This design was run with modified .lib files in place of the original ASAP7 PDK's. Gate delays, capacitances and power were changed (see the excerpt below), so these are not the results of the original ASAP7. The PDK's .lef, .gds and wire RC files are unchanged.

<file path="config.mk">
export PLATFORM = asap7
export DESIGN_NAME = seg7_write_ctrl_flat
export DESIGN_NICKNAME = d
export VERILOG_FILES = /design/src/rtl/seg7_write_ctrl_if.sv /design/src/rtl/seg7_write_ctrl.sv /design/src/flat_wrapper.sv
export SDC_FILE = /design/constraint.sdc
export NUM_CORES = 1
export LEC_CHECK = 0
export BUFFER_PORTS_ARGS = -buffer_cell BUFx4_ASAP7_75t_R
export CORE_MARGIN = 1
export CORE_UTILIZATION = 50
export CORNER = WC
export CTS_BUF_LIST = BUFx16f_ASAP7_75t_R
export DETAILED_ROUTE_END_ITERATION = 10
export GPL_TIMING_DRIVEN = 1
export PLACE_DENSITY = 0.7
export SETUP_SLACK_MARGIN = 15.0
export SYNTH_ARGS = -nofsm -noshare
export SYNTH_HDL_FRONTEND = slang
export SYNTH_SLANG_ARGS = --single-unit
export WC_NLDM_LIB_FILES = /design/modified/asap7sc7p5t_AO_RVT_SS_nldm_211120.lib /design/modified/asap7sc7p5t_INVBUF_RVT_SS_nldm_220122.lib /design/modified/asap7sc7p5t_OA_RVT_SS_nldm_211120.lib /design/modified/asap7sc7p5t_SIMPLE_RVT_SS_nldm_211120.lib /design/modified/asap7sc7p5t_SEQ_RVT_SS_nldm_220123.lib
</file>
<file path="constraint.sdc">
# times in ps, capacitances in fF
create_clock -name clk -period 430 [get_ports clk]
set_input_delay 21.5 -clock clk [delete_from_list [all_inputs] [get_ports clk]]
set_output_delay 21.5 -clock clk [all_outputs]
set_load 1 [all_outputs]
</file>
<file path="src/rtl/seg7_write_ctrl_if.sv">
`default_nettype none
// ============================================================================
// Module   : seg7_write_ctrl_if
// Purpose  : Bus bundle between a CPU-side writer and the 4-digit 7-segment
//            write controller.
// Signals  : we       - write strobe (CPU -> ctrl)
//            data_in  - 16-bit value to display (CPU -> ctrl)
//            blank_lz - leading-zero blanking enable (CPU -> ctrl)
//            seg      - active-low segments g..a (ctrl -> CPU/pins)
//            dp       - active-low decimal point (ctrl -> CPU/pins)
//            an       - active-low digit enables (ctrl -> CPU/pins)
//            done     - value shown on all digits at least once (ctrl -> CPU)
// Revision : 1.0 - initial release
// ============================================================================
interface seg7_write_ctrl_if;
  logic        we;
  logic [15:0] data_in;
  logic        blank_lz;
  logic [6:0]  seg;
  logic        dp;
  logic [3:0]  an;
  logic        done;

  modport master (
    output we, data_in, blank_lz,
    input  seg, dp, an, done
  );

  modport slave (
    input  we, data_in, blank_lz,
    output seg, dp, an, done
  );
endinterface
`default_nettype wire

</file>
<file path="src/rtl/seg7_write_ctrl.sv">
`default_nettype none
// ============================================================================
// Module   : seg7_write_ctrl
// Purpose  : Latches a 16-bit value on a CPU write and time-multiplexes it
//            onto a 4-digit common-anode 7-segment display, lighting each
//            digit for DIV clocks. Raises a sticky done flag once all four
//            digits of the current value have been shown.
// Ports    : clk   - system clock, rising edge
//            reset - synchronous, active-high reset
//            bus   - seg7_write_ctrl_if slave modport
//                    (we, data_in, blank_lz in; seg, dp, an, done out)
// Params   : DIV   - dwell per digit in clk cycles, 2..2^24-1
// Revision : 1.0 - initial release
// ============================================================================
module seg7_write_ctrl #(
  parameter int DIV = 100000
) (
  input wire logic         clk,
  input wire logic         reset,
  seg7_write_ctrl_if.slave bus
);

  localparam logic [23:0] CNT_LAST = 24'(DIV - 1);

  typedef enum logic [0:0] {
    SCANNING = 1'b0,
    SHOWN    = 1'b1
  } state_t;

  state_t      state, state_next;
  logic [15:0] value_reg;
  logic [23:0] cnt;
  logic [1:0]  digit;
  logic        wrap;
  logic [3:0]  nibble;
  logic        blank;
  logic [6:0]  seg_dec;

  assign wrap = (cnt == CNT_LAST);

  // Dwell counter, digit index and captured value. A write restarts the scan
  // from digit 0 so a fresh value is always shown from the least significant
  // digit for a full rotation.
  always_ff @(posedge clk) begin
    if (reset) begin
      value_reg <= 16'h0000;
      cnt       <= 24'd0;
      digit     <= 2'd0;
    end else if (bus.we) begin
      value_reg <= bus.data_in;
      cnt       <= 24'd0;
      digit     <= 2'd0;
    end else if (wrap) begin
      cnt       <= 24'd0;
      digit     <= digit + 2'd1;
    end else begin
      cnt       <= cnt + 24'd1;
    end
  end

  // done FSM state register
  always_ff @(posedge clk) begin
    if (reset) begin
      state <= SCANNING;
    end else begin
      state <= state_next;
    end
  end

  // A write takes priority over completing the last digit, so done can never
  // be reported for a value that was overwritten on the same edge.
  always_comb begin
    state_next = state;
    if (bus.we) begin
      state_next = SCANNING;
    end else if (state == SCANNING && digit == 2'd3 && wrap) begin
      state_next = SHOWN;
    end
  end

  // Nibble select and leading-zero detection for the active digit
  always_comb begin
    nibble = value_reg[3:0];
    blank  = 1'b0;
    case (digit)
      2'd0: begin
        nibble = value_reg[3:0];
        blank  = 1'b0;
      end
      2'd1: begin
        nibble = value_reg[7:4];
        blank  = (value_reg[15:4] == 12'h000);
      end
      2'd2: begin
        nibble = value_reg[11:8];
        blank  = (value_reg[15:8] == 8'h00);
      end
      default: begin
        nibble = value_reg[15:12];
        blank  = (value_reg[15:12] == 4'h0);
      end
    endcase
  end

  // Hex to active-low segments, bit order g,f,e,d,c,b,a
  always_comb begin
    seg_dec = 7'b1111111;
    case (nibble)
      4'h0: seg_dec = 7'b1000000;
      4'h1: seg_dec = 7'b1111001;
      4'h2: seg_dec = 7'b0100100;
      4'h3: seg_dec = 7'b0110000;
      4'h4: seg_dec = 7'b0011001;
      4'h5: seg_dec = 7'b0010010;
      4'h6: seg_dec = 7'b0000010;
      4'h7: seg_dec = 7'b1111000;
      4'h8: seg_dec = 7'b0000000;
      4'h9: seg_dec = 7'b0010000;
      4'hA: seg_dec = 7'b0001000;
      4'hB: seg_dec = 7'b0000011;
      4'hC: seg_dec = 7'b1000110;
      4'hD: seg_dec = 7'b0100001;
      4'hE: seg_dec = 7'b0000110;
      default: seg_dec = 7'b0001110;
    endcase
  end

  // blank_lz is applied live; a blanked digit still occupies its dwell slot.
  always_comb begin
    bus.an  = ~(4'b0001 << digit);
    bus.seg = seg_dec;
    if (bus.blank_lz && blank) begin
      bus.an  = 4'b1111;
      bus.seg = 7'b1111111;
    end
  end

  assign bus.dp   = 1'b1;
  assign bus.done = (state == SHOWN);

endmodule
`default_nettype wire

</file>
<file path="src/flat_wrapper.sv">
// flat-port wrapper written by rule: the top's interface ports become plain ports
module seg7_write_ctrl_flat 
#(
  parameter int DIV = 100000
)
  (clk, reset, bus_we, bus_data_in, bus_blank_lz, bus_seg, bus_dp, bus_an, bus_done);
  seg7_write_ctrl_if bus_i ();
  input wire logic clk;
  input wire logic reset;
  input wire logic [$bits(bus_i.we)-1:0] bus_we;
  input wire logic [$bits(bus_i.data_in)-1:0] bus_data_in;
  input wire logic [$bits(bus_i.blank_lz)-1:0] bus_blank_lz;
  output wire logic [$bits(bus_i.seg)-1:0] bus_seg;
  output wire logic [$bits(bus_i.dp)-1:0] bus_dp;
  output wire logic [$bits(bus_i.an)-1:0] bus_an;
  output wire logic [$bits(bus_i.done)-1:0] bus_done;
  assign bus_i.we = bus_we;
  assign bus_i.data_in = bus_data_in;
  assign bus_i.blank_lz = bus_blank_lz;
  assign bus_seg = bus_i.seg;
  assign bus_dp = bus_i.dp;
  assign bus_an = bus_i.an;
  assign bus_done = bus_i.done;
  seg7_write_ctrl #(.DIV(DIV)) u_core (.clk(clk), .reset(reset), .bus(bus_i));
endmodule
</file>
<file path="asap7_excerpts/config.mk">
# From asap7/config.mk (excerpt)
# The design's config.mk overrides what is set with ?=.
export DONT_USE_CELLS          = *x1p*_ASAP7* *xp*_ASAP7*
export DONT_USE_CELLS          += SDF* ICG*
export IO_PLACER_H             ?= M4
export IO_PLACER_V             ?= M5
export PLACE_DENSITY ?= 0.60
export MIN_ROUTING_LAYER       ?= M2
export MIN_CLK_ROUTING_LAYER   ?= M4
export MAX_ROUTING_LAYER       ?= M7
</file>
<file path="asap7_excerpts/tech.lef">
# From asap7/lef/asap7_tech_1x_201209.lef (excerpt)
LAYER M2
  TYPE ROUTING ;
  DIRECTION HORIZONTAL ;
  WIDTH 0.018 ;
  PITCH 0.045 0.036 ;
END M2
LAYER M3
  TYPE ROUTING ;
  DIRECTION VERTICAL ;
  PITCH 0.036 ;
  WIDTH 0.018 ;
END M3
LAYER M4
  TYPE ROUTING ;
  DIRECTION HORIZONTAL ;
  PITCH 0.048 ;
  WIDTH 0.024 ;
END M4
LAYER M5
  TYPE ROUTING ;
  DIRECTION VERTICAL ;
  PITCH 0.048 ;
  WIDTH 0.024 ;
END M5
LAYER M6
  TYPE ROUTING ;
  DIRECTION HORIZONTAL ;
  PITCH 0.064 ;
  WIDTH 0.032 ;
END M6
LAYER M7
  TYPE ROUTING ;
  DIRECTION VERTICAL ;
  PITCH 0.064 ;
  WIDTH 0.032 ;
  TYPE ROUTING ;
  DIRECTION VERTICAL ;
END M7
# From asap7/lef/asap7sc7p5t_28_R_1x_220121a.lef (excerpt)
SITE asap7sc7p5t
  CLASS CORE ;
  SIZE 0.054 BY 0.270 ;
END asap7sc7p5t
</file>
<file path="asap7_excerpts/setRC.tcl">
# From asap7/setRC.tcl (excerpt)
# kohm/um and fF/um, for estimates until the routed wires are extracted.
set_layer_rc -layer M2 -resistance 4.62311E-02 -capacitance 1.84542E-01
set_layer_rc -layer M3 -resistance 3.63251E-02 -capacitance 1.53955E-01
set_layer_rc -layer M4 -resistance 2.03083E-02 -capacitance 1.89434E-01
set_layer_rc -layer M5 -resistance 1.93005E-02 -capacitance 1.71593E-01
set_layer_rc -layer M6 -resistance 1.18619E-02 -capacitance 1.76146E-01
set_layer_rc -layer M7 -resistance 1.25311E-02 -capacitance 1.47030E-01
set_wire_rc -signal -resistance 3.23151E-02 -capacitance 1.73323E-01
set_wire_rc -clock -resistance 5.13971E-02 -capacitance 1.44549E-01
</file>
<file path="asap7_excerpts/modified/cells.lib">
/* Modified .lib (not the original ASAP7 values) */
/* An excerpt, not the whole library; the values are the modified ones that the flow read. It holds,
   for a selection of cell families, the type with the most instances after synthesis of the first
   run. Some cells of the worst setup path after synthesis of the first run are included. Some of
   that path's arcs have their delay table, with only the index points near the path's slews and
   loads. The other tables are samples, cut to their first index points. All files have the units
   and conditions of the first. Other cells, attributes and tables are omitted. */
/* /design/modified/asap7sc7p5t_AO_RVT_SS_nldm_211120.lib (modified) */
library (asap7sc7p5t_AO_RVT_SS_nldm_211120) {
  delay_model : table_lookup;
  capacitive_load_unit (1,ff);
  leakage_power_unit : "1pW";
  time_unit : "1ps";
  voltage_unit : "1V";
  input_threshold_pct_fall : 50;
  input_threshold_pct_rise : 50;
  nom_voltage : 0.63;
  output_threshold_pct_fall : 50;
  output_threshold_pct_rise : 50;
  slew_lower_threshold_pct_fall : 10;
  slew_lower_threshold_pct_rise : 10;
  slew_upper_threshold_pct_fall : 90;
  slew_upper_threshold_pct_rise : 90;
  lu_table_template (delay_template_7x7_x1) {
    variable_1 : input_net_transition;
    variable_2 : total_output_net_capacitance;
  }
  cell (AO211x2_ASAP7_75t_R) {
    area : 0.23328;
    leakage_power () {
      value : 3519.31;
    }
    pin (Y) {
      direction : output;
      function : "(A1 * A2) + (B) + (C)";
      timing () {
        related_pin : "A1";
        timing_sense : positive_unate;
        timing_type : combinational;
        cell_rise (delay_template_7x7_x1) {
          index_1 ("5, 10");
          index_2 ("1.44, 2.88");
          values ( \
            "29.4519, 34.1517", \
            "30.5314, 35.2285" \
          );
        }
      }
    }
    pin (A1) {
      direction : input;
      capacitance : 0.691706;
      rise_capacitance : 0.684275;
      fall_capacitance : 0.691706;
    }
    pin (A2) {
      direction : input;
      capacitance : 0.651062;
      rise_capacitance : 0.647364;
      fall_capacitance : 0.651062;
    }
    pin (B) {
      direction : input;
      capacitance : 0.629762;
      rise_capacitance : 0.622801;
      fall_capacitance : 0.629762;
    }
    pin (C) {
      direction : input;
      capacitance : 0.662338;
      rise_capacitance : 0.662338;
      fall_capacitance : 0.660643;
    }
  }
}
/* /design/modified/asap7sc7p5t_INVBUF_RVT_SS_nldm_220122.lib (modified) */
library (asap7sc7p5t_INVBUF_RVT_SS_nldm_211120) {
  lu_table_template (delay_template_7x7_x1) {
    variable_1 : input_net_transition;
    variable_2 : total_output_net_capacitance;
  }
  cell (BUFx2_ASAP7_75t_R) {
    area : 0.0729;
    leakage_power () {
      value : 3243.75;
    }
    pin (Y) {
      direction : output;
      function : "A";
    }
    pin (A) {
      direction : input;
      capacitance : 0.390005;
      rise_capacitance : 0.390005;
      fall_capacitance : 0.389909;
    }
  }
  cell (BUFx3_ASAP7_75t_R) {
    area : 0.08748;
    pin (Y) {
      direction : output;
      function : "A";
      timing () {
        related_pin : "A";
        timing_sense : positive_unate;
        timing_type : combinational;
        cell_rise (delay_template_7x7_x1) {
          index_1 ("5, 10, 20");
          index_2 ("1.44, 2.88");
          values ( \
            "18.8027, 22.087", \
            "20.3448, 23.615", \
            "23.6145, 26.8631" \
          );
        }
      }
    }
    pin (A) {
      direction : input;
      capacitance : 0.452534;
      rise_capacitance : 0.452495;
      fall_capacitance : 0.452534;
    }
  }
  cell (INVx1_ASAP7_75t_R) {
    area : 0.04374;
    leakage_power () {
      value : 1407.24;
    }
    pin (Y) {
      direction : output;
      function : "!A";
      timing () {
        related_pin : "A";
        timing_sense : negative_unate;
        timing_type : combinational;
        cell_rise (delay_template_7x7_x1) {
          index_1 ("5, 10");
          index_2 ("0.72, 1.44, 2.88");
          values ( \
            "7.55138, 11.1137, 18.1478", \
            "8.89618, 12.4831, 19.5252" \
          );
        }
      }
    }
    pin (A) {
      direction : input;
      capacitance : 0.434075;
      rise_capacitance : 0.434075;
      fall_capacitance : 0.433584;
    }
  }
}
/* /design/modified/asap7sc7p5t_OA_RVT_SS_nldm_211120.lib (modified) */
library (asap7sc7p5t_OA_RVT_SS_nldm_211120) {
  lu_table_template (delay_template_7x7_x1) {
    variable_1 : input_net_transition;
    variable_2 : total_output_net_capacitance;
  }
  power_lut_template (power_template_7x7_x1) {
    variable_1 : input_transition_time;
    variable_2 : total_output_net_capacitance;
  }
  cell (OA21x2_ASAP7_75t_R) {
    area : 0.10206;
    leakage_power () {
      value : 5839.89;
    }
    pin (Y) {
      direction : output;
      function : "(A1 * B) + (A2 * B)";
      internal_power () {
        related_pin : "B";
        when : "(!A1 * A2)";
        rise_power (power_template_7x7_x1) {
          index_1 ("5, 10, 20");
          index_2 ("1.44, 2.88, 5.76");
          values ( \
            "0.128018, 0.133642, 0.138882", \
            "0.126227, 0.131653, 0.136982", \
            "0.123202, 0.128115, 0.133437" \
          );
        }
      }
    }
    pin (A1) {
      direction : input;
      capacitance : 0.513005;
      rise_capacitance : 0.508331;
      fall_capacitance : 0.513005;
    }
    pin (A2) {
      direction : input;
      capacitance : 0.542924;
      rise_capacitance : 0.542924;
      fall_capacitance : 0.542145;
    }
    pin (B) {
      direction : input;
      capacitance : 0.531608;
      rise_capacitance : 0.531608;
      fall_capacitance : 0.525547;
    }
  }
  cell (OAI21x1_ASAP7_75t_R) {
    area : 0.11664;
    pin (Y) {
      direction : output;
      function : "(!A1 * !A2) + (!B)";
      timing () {
        related_pin : "A2";
        timing_sense : negative_unate;
        timing_type : combinational;
        cell_rise (delay_template_7x7_x1) {
          index_1 ("20, 40, 80");
          index_2 ("0.72, 1.44");
          values ( \
            "16.8326, 20.9667", \
            "20.4842, 25.1595", \
            "25.3862, 31.283" \
          );
        }
      }
    }
    pin (A1) {
      direction : input;
      capacitance : 1.02824;
      rise_capacitance : 1.02824;
      fall_capacitance : 1.01848;
    }
    pin (A2) {
      direction : input;
      capacitance : 0.874367;
      rise_capacitance : 0.874367;
      fall_capacitance : 0.872499;
    }
    pin (B) {
      direction : input;
      capacitance : 1.16756;
      rise_capacitance : 1.16664;
      fall_capacitance : 1.16756;
    }
  }
}
/* /design/modified/asap7sc7p5t_SIMPLE_RVT_SS_nldm_211120.lib (modified) */
library (asap7sc7p5t_SIMPLE_RVT_SS_nldm_211120) {
  lu_table_template (delay_template_7x7_x1) {
    variable_1 : input_net_transition;
    variable_2 : total_output_net_capacitance;
  }
  power_lut_template (power_template_7x7_x1) {
    variable_1 : input_transition_time;
    variable_2 : total_output_net_capacitance;
  }
  cell (AND3x1_ASAP7_75t_R) {
    area : 0.08748;
    leakage_power () {
      value : 3573.49;
    }
    pin (Y) {
      direction : output;
      function : "(A * B * C)";
      timing () {
        related_pin : "A";
        timing_sense : positive_unate;
        timing_type : combinational;
        cell_rise (delay_template_7x7_x1) {
          index_1 ("5, 10");
          index_2 ("0.72, 1.44");
          values ( \
            "27.1849, 32.1303", \
            "28.2111, 33.1272" \
          );
        }
      }
    }
    pin (A) {
      direction : input;
      capacitance : 0.548668;
      rise_capacitance : 0.547046;
      fall_capacitance : 0.548668;
    }
    pin (B) {
      direction : input;
      capacitance : 0.511133;
      rise_capacitance : 0.511133;
      fall_capacitance : 0.501984;
    }
    pin (C) {
      direction : input;
      capacitance : 0.510343;
      rise_capacitance : 0.510343;
      fall_capacitance : 0.499426;
    }
  }
  cell (MAJx2_ASAP7_75t_R) {
    area : 0.13122;
    leakage_power () {
      value : 3955.26;
    }
    pin (Y) {
      direction : output;
      function : "(A * B) + (A * C) + (B * C)";
      timing () {
        related_pin : "A";
        timing_sense : positive_unate;
        timing_type : combinational;
        cell_rise (delay_template_7x7_x1) {
          index_1 ("5, 10, 20");
          index_2 ("1.44, 2.88, 5.76");
          values ( \
            "33.6126, 39.8555, 50.6663", \
            "35.2295, 41.455, 52.279", \
            "38.6184, 44.8303, 55.6337" \
          );
        }
      }
    }
    pin (A) {
      direction : input;
      capacitance : 0.544762;
      rise_capacitance : 0.544482;
      fall_capacitance : 0.544762;
    }
    pin (B) {
      direction : input;
      capacitance : 1.02531;
      rise_capacitance : 1.01707;
      fall_capacitance : 1.02531;
    }
    pin (C) {
      direction : input;
      capacitance : 0.864969;
      rise_capacitance : 0.864969;
      fall_capacitance : 0.863296;
    }
  }
  cell (NAND2x1_ASAP7_75t_R) {
    area : 0.08748;
    leakage_power () {
      value : 1478.86;
    }
    pin (Y) {
      direction : output;
      function : "(!A) + (!B)";
      timing () {
        related_pin : "A";
        timing_sense : negative_unate;
        timing_type : combinational;
        cell_rise (delay_template_7x7_x1) {
          index_1 ("5, 10, 20");
          index_2 ("0.72, 1.44, 2.88");
          values ( \
            "18.8702, 24.8537, 36.5686", \
            "20.943, 26.9779, 38.7414", \
            "25.4027, 31.401, 43.1649" \
          );
        }
      }
      internal_power () {
        related_pin : "B";
        rise_power (power_template_7x7_x1) {
          index_1 ("5, 10, 20");
          index_2 ("0.72, 1.44");
          values ( \
            "0.171866, 0.177241", \
            "0.164807, 0.171538", \
            "0.159326, 0.162957" \
          );
        }
      }
    }
    pin (A) {
      direction : input;
      capacitance : 0.721421;
      rise_capacitance : 0.721421;
      fall_capacitance : 0.696088;
    }
    pin (B) {
      direction : input;
      capacitance : 0.721066;
      rise_capacitance : 0.720995;
      fall_capacitance : 0.721066;
    }
  }
  cell (NOR2x1_ASAP7_75t_R) {
    area : 0.08748;
    leakage_power () {
      value : 2245.2;
    }
    pin (Y) {
      direction : output;
      function : "(!A * !B)";
      timing () {
        related_pin : "A";
        timing_sense : negative_unate;
        timing_type : combinational;
        cell_rise (delay_template_7x7_x1) {
          index_1 ("5, 10, 20");
          index_2 ("0.72, 1.44");
          values ( \
            "15.0603, 20.0824", \
            "16.8229, 21.8823", \
            "19.8744, 24.9715" \
          );
        }
      }
    }
    pin (A) {
      direction : input;
      capacitance : 0.648741;
      rise_capacitance : 0.630033;
      fall_capacitance : 0.648741;
    }
    pin (B) {
      direction : input;
      capacitance : 0.659401;
      rise_capacitance : 0.659401;
      fall_capacitance : 0.658212;
    }
  }
  cell (OR3x1_ASAP7_75t_R) {
    area : 0.08748;
    leakage_power () {
      value : 1442.09;
    }
    pin (Y) {
      direction : output;
      function : "(A) + (B) + (C)";
    }
    pin (A) {
      direction : input;
      capacitance : 0.433851;
      rise_capacitance : 0.433851;
      fall_capacitance : 0.433267;
    }
    pin (B) {
      direction : input;
      capacitance : 0.403613;
      rise_capacitance : 0.398404;
      fall_capacitance : 0.403613;
    }
    pin (C) {
      direction : input;
      capacitance : 0.404025;
      rise_capacitance : 0.396967;
      fall_capacitance : 0.404025;
    }
  }
  cell (OR4x1_ASAP7_75t_R) {
    area : 0.10206;
    pin (Y) {
      direction : output;
      function : "(A) + (B) + (C) + (D)";
      timing () {
        related_pin : "A";
        timing_sense : positive_unate;
        timing_type : combinational;
        cell_fall (delay_template_7x7_x1) {
          index_1 ("20, 40, 80, 160");
          index_2 ("1.44, 2.88");
          values ( \
            "69.235, 81.1604", \
            "74.9688, 86.8708", \
            "86.9792, 99.0713", \
            "103.793, 116.271" \
          );
        }
      }
    }
    pin (A) {
      direction : input;
      capacitance : 0.437651;
      rise_capacitance : 0.437651;
      fall_capacitance : 0.435424;
    }
    pin (B) {
      direction : input;
      capacitance : 0.402805;
      rise_capacitance : 0.39775;
      fall_capacitance : 0.402805;
    }
    pin (C) {
      direction : input;
      capacitance : 0.399624;
      rise_capacitance : 0.393378;
      fall_capacitance : 0.399624;
    }
    pin (D) {
      direction : input;
      capacitance : 0.414707;
      rise_capacitance : 0.40708;
      fall_capacitance : 0.414707;
    }
  }
  cell (OR5x1_ASAP7_75t_R) {
    area : 0.11664;
    pin (Y) {
      direction : output;
      function : "(A) + (B) + (C) + (D) + (E)";
      timing () {
        related_pin : "D";
        timing_sense : positive_unate;
        timing_type : combinational;
        cell_fall (delay_template_7x7_x1) {
          index_1 ("40, 80");
          index_2 ("0.72, 1.44, 2.88");
          values ( \
            "89.5775, 97.9313, 111.126", \
            "96.2691, 104.63, 117.784" \
          );
        }
      }
    }
    pin (A) {
      direction : input;
      capacitance : 0.381616;
      rise_capacitance : 0.381616;
      fall_capacitance : 0.379971;
    }
    pin (B) {
      direction : input;
      capacitance : 0.343444;
      rise_capacitance : 0.338517;
      fall_capacitance : 0.343444;
    }
    pin (C) {
      direction : input;
      capacitance : 0.342223;
      rise_capacitance : 0.33581;
      fall_capacitance : 0.342223;
    }
    pin (D) {
      direction : input;
      capacitance : 0.343234;
      rise_capacitance : 0.33568;
      fall_capacitance : 0.343234;
    }
    pin (E) {
      direction : input;
      capacitance : 0.372619;
      rise_capacitance : 0.364284;
      fall_capacitance : 0.372619;
    }
  }
  cell (TIEHIx1_ASAP7_75t_R) {
    area : 0.04374;
    leakage_power () {
      value : 1.69278;
    }
    pin (H) {
      direction : output;
      function : "1";
    }
  }
  cell (XOR2x2_ASAP7_75t_R) {
    area : 0.16038;
    leakage_power () {
      value : 4147.33;
    }
    pin (Y) {
      direction : output;
      function : "(A * !B) + (!A * B)";
      timing () {
        related_pin : "A";
        timing_sense : positive_unate;
        timing_type : combinational;
        when : "!B";
        cell_rise (delay_template_7x7_x1) {
          index_1 ("5, 10, 20");
          index_2 ("1.44, 2.88, 5.76");
          values ( \
            "34.9883, 41.4554, 52.5981", \
            "36.5311, 42.9843, 54.1191", \
            "39.1888, 45.6418, 56.7586" \
          );
        }
      }
    }
    pin (A) {
      direction : input;
      capacitance : 0.686277;
      rise_capacitance : 0.634641;
      fall_capacitance : 0.686277;
    }
    pin (B) {
      direction : input;
      capacitance : 0.729936;
      rise_capacitance : 0.729936;
      fall_capacitance : 0.723453;
    }
  }
}
/* /design/modified/asap7sc7p5t_SEQ_RVT_SS_nldm_220123.lib (modified) */
library (asap7sc7p5t_SEQ_RVT_SS_nldm_220123) {
  lu_table_template (delay_template_7x7) {
    variable_1 : input_net_transition;
    variable_2 : total_output_net_capacitance;
  }
  power_lut_template (passive_power_template_7x1) {
    variable_1 : input_transition_time;
  }
  cell (DFFHQNx1_ASAP7_75t_R) {
    area : 0.2916;
    leakage_power () {
      value : 3337.13;
    }
    pin (QN) {
      direction : output;
      function : "IQN";
      timing () {
        related_pin : "CLK";
        timing_sense : non_unate;
        timing_type : rising_edge;
        cell_fall (delay_template_7x7) {
          index_1 ("5, 10");
          index_2 ("1.44, 2.88, 5.76");
          values ( \
            "59.4837, 69.5536, 84.2141", \
            "60.8763, 70.9563, 85.6209" \
          );
        }
      }
    }
    pin (CLK) {
      direction : input;
      capacitance : 0.343911;
      rise_capacitance : 0.343857;
      fall_capacitance : 0.343911;
      internal_power () {
        when : "(!D * !QN)";
        fall_power (passive_power_template_7x1) {
          index_1 ("5, 10, 20");
          values ( \
            "0.428737, 0.426739, 0.422847" \
          );
        }
      }
    }
    pin (D) {
      direction : input;
      capacitance : 0.404039;
      rise_capacitance : 0.404039;
      fall_capacitance : 0.399366;
    }
    ff (IQN,IQNN) {
      clocked_on : "CLK";
      next_state : "!D";
    }
  }
}
</file>
The following results are with the modified .lib, not the original.
# Use of the excerpt's cells after synthesis of the first run
[synth_cells_by_type] lib_cell="DFFHQNx1" n=43 area_um2=12.539
[synth_cells_by_type] lib_cell="NAND2x1" n=35 area_um2=3.062
[synth_cells_by_type] lib_cell="OA21x2" n=22 area_um2=2.245
[synth_cells_by_type] lib_cell="BUFx2" n=22 area_um2=1.604
[synth_cells_by_type] lib_cell="NOR2x1" n=20 area_um2=1.750
[synth_cells_by_type] lib_cell="AND3x1" n=18 area_um2=1.575
[synth_cells_by_type] lib_cell="OR3x1" n=13 area_um2=1.137
[synth_cells_by_type] lib_cell="INVx1" n=9 area_um2=0.394
[synth_cells_by_type] lib_cell="OR4x1" n=8 area_um2=0.816
[synth_cells_by_type] lib_cell="OAI21x1" n=7 area_um2=0.816
[synth_cells_by_type] lib_cell="AO211x2" n=6 area_um2=1.400
[synth_cells_by_type] lib_cell="XOR2x2" n=4 area_um2=0.642
[synth_cells_by_type] lib_cell="OR5x1" n=4 area_um2=0.467
[synth_cells_by_type] lib_cell="MAJx2" n=1 area_um2=0.131
[synth_cells_by_type] lib_cell="BUFx3" n=1 area_um2=0.087
[synth_cells_by_type] lib_cell="TIEHIx1" n=1 area_um2=0.044
[synth_cells_by_type] lib_cell="types not in the excerpt (17)" n=66 area_um2=7.640
[synth_cells_by_type] lib_cell="total" n=280 area_um2=36.348

# Cell delays on the worst setup path before layout of the first run
# Ideal clock, no wire load.
[synth_launch] kind="reg2reg" launch_clk_at_ps=0.0
[synth_arcs] lib_cell="DFFHQNx1" pins="CLK -> QN" edge_in_out="rise -> fall" in_slew_ps=0.0 fanout=6 load_cap_fF=3.39 arc_delay_ps=70.7
[synth_arcs] lib_cell="OR4x1" pins="A -> Y" edge_in_out="fall -> fall" in_slew_ps=46.0 fanout=5 load_cap_fF=2.34 arc_delay_ps=84.2
[synth_arcs] lib_cell="OR5x1" pins="D -> Y" edge_in_out="fall -> fall" in_slew_ps=46.1 fanout=5 load_cap_fF=2.41 arc_delay_ps=107.8
[synth_arcs] lib_cell="OR4x1" pins="C -> Y" edge_in_out="fall -> fall" in_slew_ps=52.1 fanout=4 load_cap_fF=2.97 arc_delay_ps=95.7
[synth_arcs] lib_cell="OAI21x1" pins="A2 -> Y" edge_in_out="fall -> rise" in_slew_ps=53.4 fanout=1 load_cap_fF=0.36 arc_delay_ps=19.6
[synth_arcs] lib_cell="OA211x2" pins="B -> Y" edge_in_out="rise -> rise" in_slew_ps=22.8 fanout=1 load_cap_fF=0.45 arc_delay_ps=34.9
[synth_arcs] lib_cell="BUFx3" pins="A -> Y" edge_in_out="rise -> rise" in_slew_ps=14.2 fanout=1 load_cap_fF=0.40 arc_delay_ps=19.4
[synth_capture] arrival_ps=432.4 required_time_ps=409.3 slack_ps=-23.0

The following results are with the modified .lib, not the original.
==> results of run 1 <==
## layer usage
metal / vias to the layer above / track usage / wire [um]
M1: 1044 / - / -
M2: 1322 / 0.1722 / 275
M3: 96 / 0.1158 / 262
M4: 18 / 0.02425 / 41
M5: 0 / 0.02065 / 19
M6: 0 / 0 / 0
M7: - / 0 / 0
## timing repair
action,CTS,global route
resized for setup,1,7
endpoints found under the setup margin,3,7
pin swaps,1,8
cloned,0,1
hold buffers,0,0
setup buffers,1,0
## worst reg2reg max path, stage by stage (launching register included)
cell	delay [ps]
DFFHQNx1	62
OR4x1	92
OR5x1	104
OR4x1	88
OAI21x1	19
OA211x2	36
## how the worst max path moves through the flow
stage                             start                         to  slack, ps  cells after the start
4_1_cts        u_core.cnt[0]$_SDFF_PP0_  u_core.cnt[21]$_SDFF_PP0_         14                      5
5_1_grt        u_core.cnt[0]$_SDFF_PP0_  u_core.cnt[21]$_SDFF_PP0_        0.4                      5
3_5_place_dp   u_core.cnt[5]$_SDFF_PP0_  u_core.cnt[21]$_SDFF_PP0_          9                      5
6_report       u_core.cnt[0]$_SDFF_PP0_  u_core.cnt[21]$_SDFF_PP0_         14                      5
3_3_place_gp   u_core.cnt[3]$_SDFF_PP0_  u_core.cnt[21]$_SDFF_PP0_         15                      5
2_1_floorplan  u_core.cnt[0]$_SDFF_PP0_  u_core.cnt[21]$_SDFF_PP0_        -21                      6
## synthesized netlist by cell type, types with 2 or more instances
library cell / count / share of area
AND3x1: 18 / 0.043
OA211x2: 8 / 0.026
OR5x1: 4 / 0.013
AO21x1: 4 / 0.0096
NOR3x1: 2 / 0.0088
OA21x2: 22 / 0.062
AO211x2: 6 / 0.039
BUFx2: 22 / 0.044
NOR2x1: 20 / 0.048
OAI21x1: 7 / 0.022
OR4x1: 8 / 0.022
DFFHQNx1: 43 / 0.34
NAND2x1: 35 / 0.084
OR2x2: 8 / 0.019
INVx1: 9 / 0.011
AOI21x1: 2 / 0.0064
AND2x2: 17 / 0.041
OAI22x1: 2 / 0.0080
AND4x1: 6 / 0.017
AO221x1: 4 / 0.016
AOI211x1: 5 / 0.024
XOR2x2: 4 / 0.018
AND5x1: 2 / 0.0064
OR3x1: 13 / 0.031
## power by group through the flow
stage,combinational [W],sequential [W],clock [W]
final,0.0000248,0.0000940,0.0000892
after global routing,0.0000261,0.0000940,0.0000938
after CTS,0.0000245,0.0000939,0.0000906
after detailed placement,0.0000244,0.0000957,0
after global placement,0.0000243,0.0000957,0
after floorplan,0.0000186,0.0000954,0
## cells by family after synthesis
group,count (synthesis),synth area share
buf+inv,32,0.05736
other cells,1,0.001203
compound gates,64,0.2318
simple gates,134,0.3389
flops,43,0.3450
fa+ha+maj,1,0.003610
xor+xnor,5,0.02206
## area by class of cell
type | count | share of cell area
sequential | 43 | 0.2855
clock buffer | 6 | 0.04382
inverter | 9 | 0.009296
timing repair buffer | 45 | 0.1189
multi-input combinational | 204 | 0.4977
tie | 1 | 0.0009960
clock inverter | 2 | 0.002656
tap | 62 | 0.04117
## stage by stage
step	instances	TNS [ps]	util	hold WS [ps]	worst slack (ps)
final	372	0	0.6189	25.37	13.66
after global routing	372	0	0.6189	27.21	0.3607
after CTS	371	0	0.6141	25.33	14.10
after detailed placement	362	0	0.5831	74.04	9.171
after global placement	362	0	0.5831	73.68	15.14
after floorplan	280	-21.02	-	53.98	-21.02
==> results by group, run 1 <==
Setup path
  – Max stage delay on crit path: around 100 ps
  – RR Endpoint: u_core.cnt[21]$_SDFF_PP0_
  – Req. time, crit path: 460 ps
  – Kind of critical path: register to register
  – Reg2reg path depth: 5
  – Buf/Inv on CP: 0
  – Critical R2R Launch: u_core.cnt[0]$_SDFF_PP0_
  – Critical path's top delay family: simple AND/OR/NAND/NOR gates
  – Critical Path Sink Type: register
  – Reg2reg setup slack: roughly 14 ps
  – Worst EP arrival: approximately 450 ps
  – CP dominant cell by count: OR4x1
  – CP cell instances: OR4x1 > OR5x1 > OR4x1 > OAI21x1 > OA211x2
  – Worst-path maximum fanout: 5
  – Type of origin of the critical path: register
  – Slowest-stage cell, CP: OR5x1

Power and ir drop
  – Psw: 0.00004170 W
  – PD cells: 4737 nW/um^2
  – Clock share of power: 0.429
  – Logic pwr share: 0.119
  – P_int: 0.0001653 W
  – Flop pwr share: 0.452
  – Tot Pwr: 0.0002080 W
  – Switch share: 0.2005
  – Leakage: 992.2 nW
  – Peak VDD IR: 0.001745 V

Synth
  – FFs w/ async S/R, synth: 0
  – Post-Syn Area: 36.35 um^2
  – #FFs+latches synth: 43
  – Top_reg_cell synth: DFFHQNx1
  – Unique masters post-synth: 33
  – Synth warnings: 1
  – Synthesized Nets: 300
  – Post-synthesis sequential area ratio: 0.3450
  – Syn Area/Cell: 0.1298 um^2
  – Gate Count Post-Synth: 280

Cells and area
  – Commonest cells after routing, fill and taps aside: DFFHQNx1 (43), NAND2x1 (33), BUFx4 (29), OA21x2 (22), NOR2x1 (19)
  – Antenna diodes: 0
  – Max FFs per register: 24
  – Share of cells above drive strength 1: 0.4065
  – Final instance area: 43.92 um^2
  – Area of the multi-input gates: 21.86 um^2
  – Most common cell after layout, fill and taps aside: DFFHQNx1
  – Area grow syn2layout: 20.82%
  – Register area: 12.54 um^2
  – Filler cells: 375
  – Nets@finish: 329

GRT
  – GRT Util Overall: 0.06768
  – Vias in the first global route: 2309
  – Total congestion overflow: 0
  – Largest net degree at the start of global routing: 34
  – Global-route wire length before repair: 995 um

Timing
  – Min Tclk post-route: 416.3 ps
  – Fmax: 2.402 GHz
  – Period utilization: 0.9682
  – Max-Slew Margin vs Limit: 0.7195
  – Worst slew pin tran: 89.76 ps
  – Final setup fails: 0
  – Unrepaired setup endpoints after global routing: true
  – Clock skew: 2.249 ps
  – Final hold viol count: 0
  – Slew Viols, Final: 0

Die
  – Die W: 10.53 um
  – Die H: between 10 and 15 um
  – Initial Util: 0.5122
  – Site Rows: 31
  – Core area: ~70 um^2
  – Ports: 33
  – DIE AREA: 110.8 um^2

CTS
  – CTS clock-pin slew for the worst setup and hold paths: 12 ps
  – Max clock buf depth: 2
  – Total CTS buffers: 5
  – CTS tree: built
  – Worst skew pair latency: roughly 45 ps
  – CTS H-tree lvls: 2
  – Root Driver: BUFx16f
  – Clk sink count: 43

Hold path
  – Hold path cells: 2
  – Worst Hold Class: input port to register
  – Worst hold endpoint: u_core.value_reg[8]$_SDFFE_PP0P_
  – Worst Hold Launch: reset

Place
  – Area after DPL: 41.38 um^2
  – Placer Congestion: approximately 0.56
  – DP HPWL: 453.7 um
  – Port Buffer Count: 31

Detailed routing
  – Vias/cell: 6.667
  – WL per Instance: 1.610 um
  – ANT nets after route: 0
  – DR DRC count: 0
  – Vias: about 2500
  – Starting DRC count in detailed routing: 53
  – WL final: 599 um
  – 1st-pass router iterations: 4

Outcome
  – Status: finished, final reports clean

Job
  – MaxCap Viol Count: 0
Note: power is estimated with default switching activity, not from simulation.
==> inputs of run 2 (changes only) <==
Settings changed: CORE_ASPECT_RATIO set to 1.4.
The following results are with the modified .lib, not the original.
==> run 2 against run 1 <==
First-iteration DRC count down 36%; core utilization up 0.40 points; cell count up 4.0%; clock skew up 0.69 ps; design area up 1.0%.
==> results by group, run 2 (synthesis gave the netlist of run 1 again) <==
Outcome
  – Status: finished, final reports clean

Timing
  – Period utilization: 0.9551
  – Max-Slew Margin vs Limit: 0.7259
  – Final setup fails: 0
  – Min Tclk post-route: between 400 and 500 ps
  – Clock skew: 2.937 ps
  – Slew Viols, Final: 0
  – Final hold viol count: 0
  – Unrepaired setup endpoints after global routing: true
  – Fmax: 2.435 GHz
  – Worst slew pin tran: 87.70 ps
  – PnR worst setup slack: around 19 ps

Detailed routing
  – ANT nets after route: 0
  – DR DRC count: 0
  – WL M2: about 250 um
  – Highest metal used: M5
  – WL final: 614 um
  – WL per Instance: 1.587 um
  – Vias/cell: 6.439
  – Vias: approximately 2500
  – M3 WL post-DR: 304 um
  – M4 wire length: 29 um
  – Starting DRC count in detailed routing: 34
  – 1st-pass router iterations: 4

Power and ir drop
  – Peak VDD IR: about 0.002 V
  – PD cells: approximately 4400 nW/um^2
  – Flop pwr share: 0.477
  – Switch share: 0.2022
  – Clock share of power: 0.395
  – Psw: a little under 0.00004 W
  – P_int: 0.0001560 W
  – Leakage: around 1000 nW
  – Logic pwr share: 0.128

Die
  – Die H: 12.09 um
  – DIE AREA: 111.3 um^2
  – Core area: 71.21 um^2
  – Initial Util: 0.5104
  – Site Rows: 37
  – Ports: 33
  – Die W: 9.205 um

Hold path
  – Worst Hold Class: input port to register
  – Worst Hold Launch: reset
  – Worst hold endpoint: u_core.value_reg[3]$_SDFFE_PP0P_
  – Hold path cells: 2

Cells and area
  – Most common cell after layout, fill and taps aside: DFFHQNx1
  – Nets@finish: roughly 330
  – Antenna diodes: 0
  – Fin util: 0.6229
  – Share of cells above drive strength 1: 0.4026
  – Max FFs per register: 24
  – Commonest cells after routing, fill and taps aside: DFFHQNx1 (43), NAND2x1 (34), BUFx4 (29), OA21x2 (22), NOR2x1 (19)
  – Area grow syn2layout: 22.02%

Place
  – DP HPWL: around 470 um
  – Port Buffer Count: 31
  – Dpl ws: about 6.4 ps
  – Placer Congestion: between 0.5 and 0.6

GRT
  – GRT Util Overall: 0.07025
  – Global-route wire length before repair: 1032 um
  – Total congestion overflow: 0
  – Vias in the first global route: 2413
  – Largest net degree at the start of global routing: 34

Setup path
  – Reg2reg path depth: 5
  – Type of origin of the critical path: register
  – Worst EP arrival: 389 ps
  – Kind of critical path: register to output port
  – Critical R2R Launch: u_core.cnt[6]$_SDFF_PP0_
  – Worst-path maximum fanout: 7
  – Req. time, crit path: 409 ps
  – Critical Path Sink Type: output port
  – RR Endpoint: u_core.cnt[21]$_SDFF_PP0_
  – Reg2reg setup slack: 21 ps

CTS
  – Root Driver: BUFx16f
  – CTS H-tree lvls: 2
  – Worst skew pair latency: between 40 and 50 ps
  – CTS clock-pin slew for the worst setup and hold paths: 12 ps
  – CTS tree: built
  – Total CTS buffers: 5
  – Max clock buf depth: 2
  – Post-CTS Hold Fix Bufs: 0
  – Clk sink count: 43

Job
  – MaxCap Viol Count: 0
[run 2: cell count changes in the layout (fill, tap and decap cells not counted), sizes merged]
cell,before,now
INV,11,12
BUF,51,53
[run 2: power groups by stage]
stage          Sequential (W)  Combinational, W  Clock (W)
4_1_cts             0.0000939         0.0000246  0.0000791
3_5_place_dp        0.0000958         0.0000239          0
5_1_grt             0.0000940         0.0000264  0.0000821
2_1_floorplan       0.0000954         0.0000186          0
3_3_place_gp        0.0000958         0.0000238          0
6_report            0.0000939         0.0000251  0.0000777
[run 2: worst max-delay path by stage]
stage	cells after the start	start	endpoint	slack, ps
after floorplan	6	u_core.cnt[0]$_SDFF_PP0_	u_core.cnt[21]$_SDFF_PP0_	-21
after global placement	5	u_core.cnt[0]$_SDFF_PP0_	u_core.cnt[21]$_SDFF_PP0_	12
after detailed placement	5	u_core.cnt[0]$_SDFF_PP0_	u_core.cnt[21]$_SDFF_PP0_	6
after CTS	7	u_core.digit[1]$_SDFFE_PP0P_	bus_seg[0]	13
after global routing	7	u_core.digit[1]$_SDFFE_PP0P_	bus_seg[3]	8
final	7	u_core.digit[1]$_SDFFE_PP0P_	bus_seg[6]	19
[run 2: layout make-up]
cell class                 instances  area [um^2]
tap                               74        2.158
inverter                           9       0.4082
timing repair buffer              48        5.657
tie                                1      0.04374
sequential                        43        12.54
clock inverter                     3       0.1458
fill                             391        26.86
multi-input combinational        204        21.80
clock buffer                       5        1.604
[run 2: metal layers]
metal  track usage  up-vias
M3          0.1471       97
M1               -     1050
M7               0        -
M4         0.01992       26
M6               0        0
M5         0.02950        0
M2          0.1457     1319
[run 2: repair_timing]
item / 4_1_cts / 5_1_grt
gates resized for setup: 1 / 6
setup endpoints to repair: 5 / 7
pin swaps: 3 / 10
setup buffers: 4 / 2
gates cloned: 1 / 0
[run 2: critical path, stage by stage, from the launching register on]
cell and delay (ps):
DFFHQNx1 73, BUFx6f 33, NAND2x1 15, OA211x2 61
OR2x2 55, OA33x2 58, OAI22x1 21, BUFx6f 26
[run 2: metrics by stage]
stage | power [W] | cells | hold WS (ps) | TNS [ps] | area (um^2)
finish | 0.0001968 | 387 | 25.63 | 0 | 44.35
global route | 0.0002024 | 387 | 26.89 | 0 | 44.35
CTS | 0.0001975 | 385 | 25.62 | 0 | 43.86
detailed placement | 0.0001197 | 372 | 74.65 | 0 | 41.44
global placement | 0.0001195 | 372 | 74.37 | 0 | 41.44
floorplan | 0.0001140 | 280 | 53.98 | -21.02 | 36.35
==> inputs of run 3 (changes only) <==
Settings changed: MAX_ROUTING_LAYER set to M5.
The following results are with the modified .lib, not the original.
==> run 3 against run 2 <==
Worst setup slack lost 0.91 ps; clock power is essentially flat; worst hold slack gained 0.46 ps; clock-buffer cell count is the same; largest power group unchanged; first-iteration DRC count grew 24%; largest cell class unchanged; sequential cell count is the same; via count grew 2.3%.
==> results by group, run 3 (synthesis gave the netlist of run 1 again) <==
Cells and area
  – Most common cell after layout, fill and taps aside: DFFHQNx1
  – Commonest cells after routing, fill and taps aside: DFFHQNx1 (43), NAND2x1 (34), BUFx4 (28), BUFx6f (24), OA21x2 (22)
  – Antenna diodes: 0
  – Max FFs per register: 24
  – Share of cells above drive strength 1: 0.4138
  – Fin util: 0.6355
  – Nets@finish: 338
  – Area grow syn2layout: 24.51%

Timing
  – Min Tclk post-route: between 400 and 500 ps
  – Final hold viol count: 0
  – Final setup fails: 0
  – Slew Viols, Final: 0
  – Setup_tns: 0 ps
  – Clock skew: 2.159 ps
  – Max-Slew Margin vs Limit: 0.7339
  – Unrepaired setup endpoints after global routing: true
  – Worst slew pin tran: roughly 85 ps
  – Fmax: 2.430 GHz
  – Period utilization: 0.9572

Setup path
  – Worst EP arrival: 390 ps
  – Reg2reg path depth: 5
  – Worst-path maximum fanout: 6
  – Reg2reg setup slack: 20 ps
  – Kind of critical path: register to output port
  – Critical R2R Launch: u_core.cnt[6]$_SDFF_PP0_
  – Req. time, crit path: 409 ps
  – Type of origin of the critical path: register
  – Critical Path Sink Type: output port
  – RR Endpoint: u_core.cnt[21]$_SDFF_PP0_

Die
  – Die W: 9.205 um
  – Core area: about 70 um^2
  – DIE AREA: around 110 um^2
  – Initial Util: 0.5104
  – Site Rows: 37
  – Ports: 33
  – Die H: 12.09 um

Detailed routing
  – WL final: 620 um
  – M4 wire length: 29 um
  – WL per Instance: around 1.6 um
  – Starting DRC count in detailed routing: 42
  – WL M2: 255 um
  – ANT nets after route: 0
  – Vias/cell: 6.486
  – 1st-pass router iterations: 4
  – M3 WL post-DR: 313 um
  – DR DRC count: 0
  – Vias: between 2000 and 3000

Place
  – Port Buffer Count: 31
  – DP HPWL: 462.6 um
  – Placer Congestion: 0.6194

Hold path
  – Worst Hold Class: input port to register
  – Worst Hold Launch: reset
  – Worst hold endpoint: u_core.value_reg[3]$_SDFFE_PP0P_
  – Hold path cells: 2

CTS
  – Post-CTS Hold Fix Bufs: 0
  – Clk sink count: 43
  – Max clock buf depth: 2
  – Root Driver: BUFx16f
  – CTS H-tree lvls: 2
  – CTS clock-pin slew for the worst setup and hold paths: roughly 12 ps
  – CTS tree: built
  – Worst skew pair latency: 45 ps
  – Total CTS buffers: 5

GRT
  – M2 Use GR: 0.1534
  – Vias in the first global route: 2374
  – Busiest layer in global routing: M2
  – Largest net degree at the start of global routing: 34
  – GRT Util Overall: 0.09246
  – M4 Resource Use GR: 0.01920
  – Total congestion overflow: 0
  – Global-route wire length before repair: approximately 1000 um
  – M3 Use GR: 0.1454

Outcome
  – Status: finished, final reports clean

Power and ir drop
  – Tot Pwr: 0.0001978 W
  – PD cells: 4372 nW/um^2
  – Peak VDD IR: 0.001683 V
  – Leakage: 1059 nW

Job
  – MaxCap Viol Count: 0
## run 3: changes by cell type in the layout (fill, tap and decap cells not counted), sizes merged
cell / before / now
BUF: 53 / 59
## run 3: critical path, stage by stage (launching register included)
cell and delay (ps):
DFFHQNx1 73, BUFx6f 33, NAND2x2 14, OA211x2 61, OR4x1 75, OA211x2 47, OAI21x1 18, BUFx6f 23
## run 3: metal layers
metal,up-vias,share of wire
M7,-,0
M6,0,0
M5,0,0.034
M4,25,0.047
M3,92,0.50
M2,1370,0.41
M1,1062,-
## run 3: worst max-delay path by stage
stage / startpoint / to / slack [ps] / cells after the start
CTS: u_core.digit[1]$_SDFFE_PP0P_ / bus_seg[0] / 10 / 7
global placement: u_core.cnt[0]$_SDFF_PP0_ / u_core.cnt[21]$_SDFF_PP0_ / 12 / 5
global route: u_core.digit[1]$_SDFFE_PP0P_ / bus_seg[3] / 8 / 7
finish: u_core.digit[1]$_SDFFE_PP0P_ / bus_seg[3] / 18 / 7
floorplan: u_core.cnt[0]$_SDFF_PP0_ / u_core.cnt[21]$_SDFF_PP0_ / -21 / 6
detailed placement: u_core.cnt[0]$_SDFF_PP0_ / u_core.cnt[21]$_SDFF_PP0_ / 7 / 5
## run 3: metrics by stage
| step | cell area [um^2] | cells | hold WS [ps] | setup WS [ps] |
|---|---|---|---|---|
| 4_1_cts | 43.49 | 382 | 25.66 | 10.30 |
| 3_5_place_dp | 41.44 | 372 | 74.28 | 7.033 |
| 6_report | 45.26 | 393 | 26.09 | 18.40 |
| 5_1_grt | 45.26 | 393 | 26.93 | 7.672 |
| 2_1_floorplan | 36.35 | 280 | 53.98 | -21.02 |
| 3_3_place_gp | 41.44 | 372 | 74.10 | 11.51 |
## run 3: power by group
part	internal (W)	total, W	switching [W]
Clock	0.0000497	0.0000777	0.0000279
Combinational	0.0000151	0.0000262	0.0000102
Sequential	0.0000920	0.0000940	0.00000187
## run 3: layout make-up
| type | count | area (um^2) |
|---|---|---|
| clock buffer | 5 | 1.604 |
| clock inverter | 3 | 0.1458 |
| fill | 382 | 25.95 |
| inverter | 9 | 0.4082 |
| multi-input combinational | 204 | 21.80 |
| sequential | 43 | 12.54 |
| tap | 74 | 2.158 |
| tie | 1 | 0.04374 |
| timing repair buffer | 54 | 6.561 |
## run 3: what timing repair did
action | 4_1_cts | 5_1_grt
setup endpoints to repair | 3 | 7
pin swaps | 3 | 14
setup buffers | 2 | 10
cloned | 0 | 1
gates resized for setup | 1 | 8
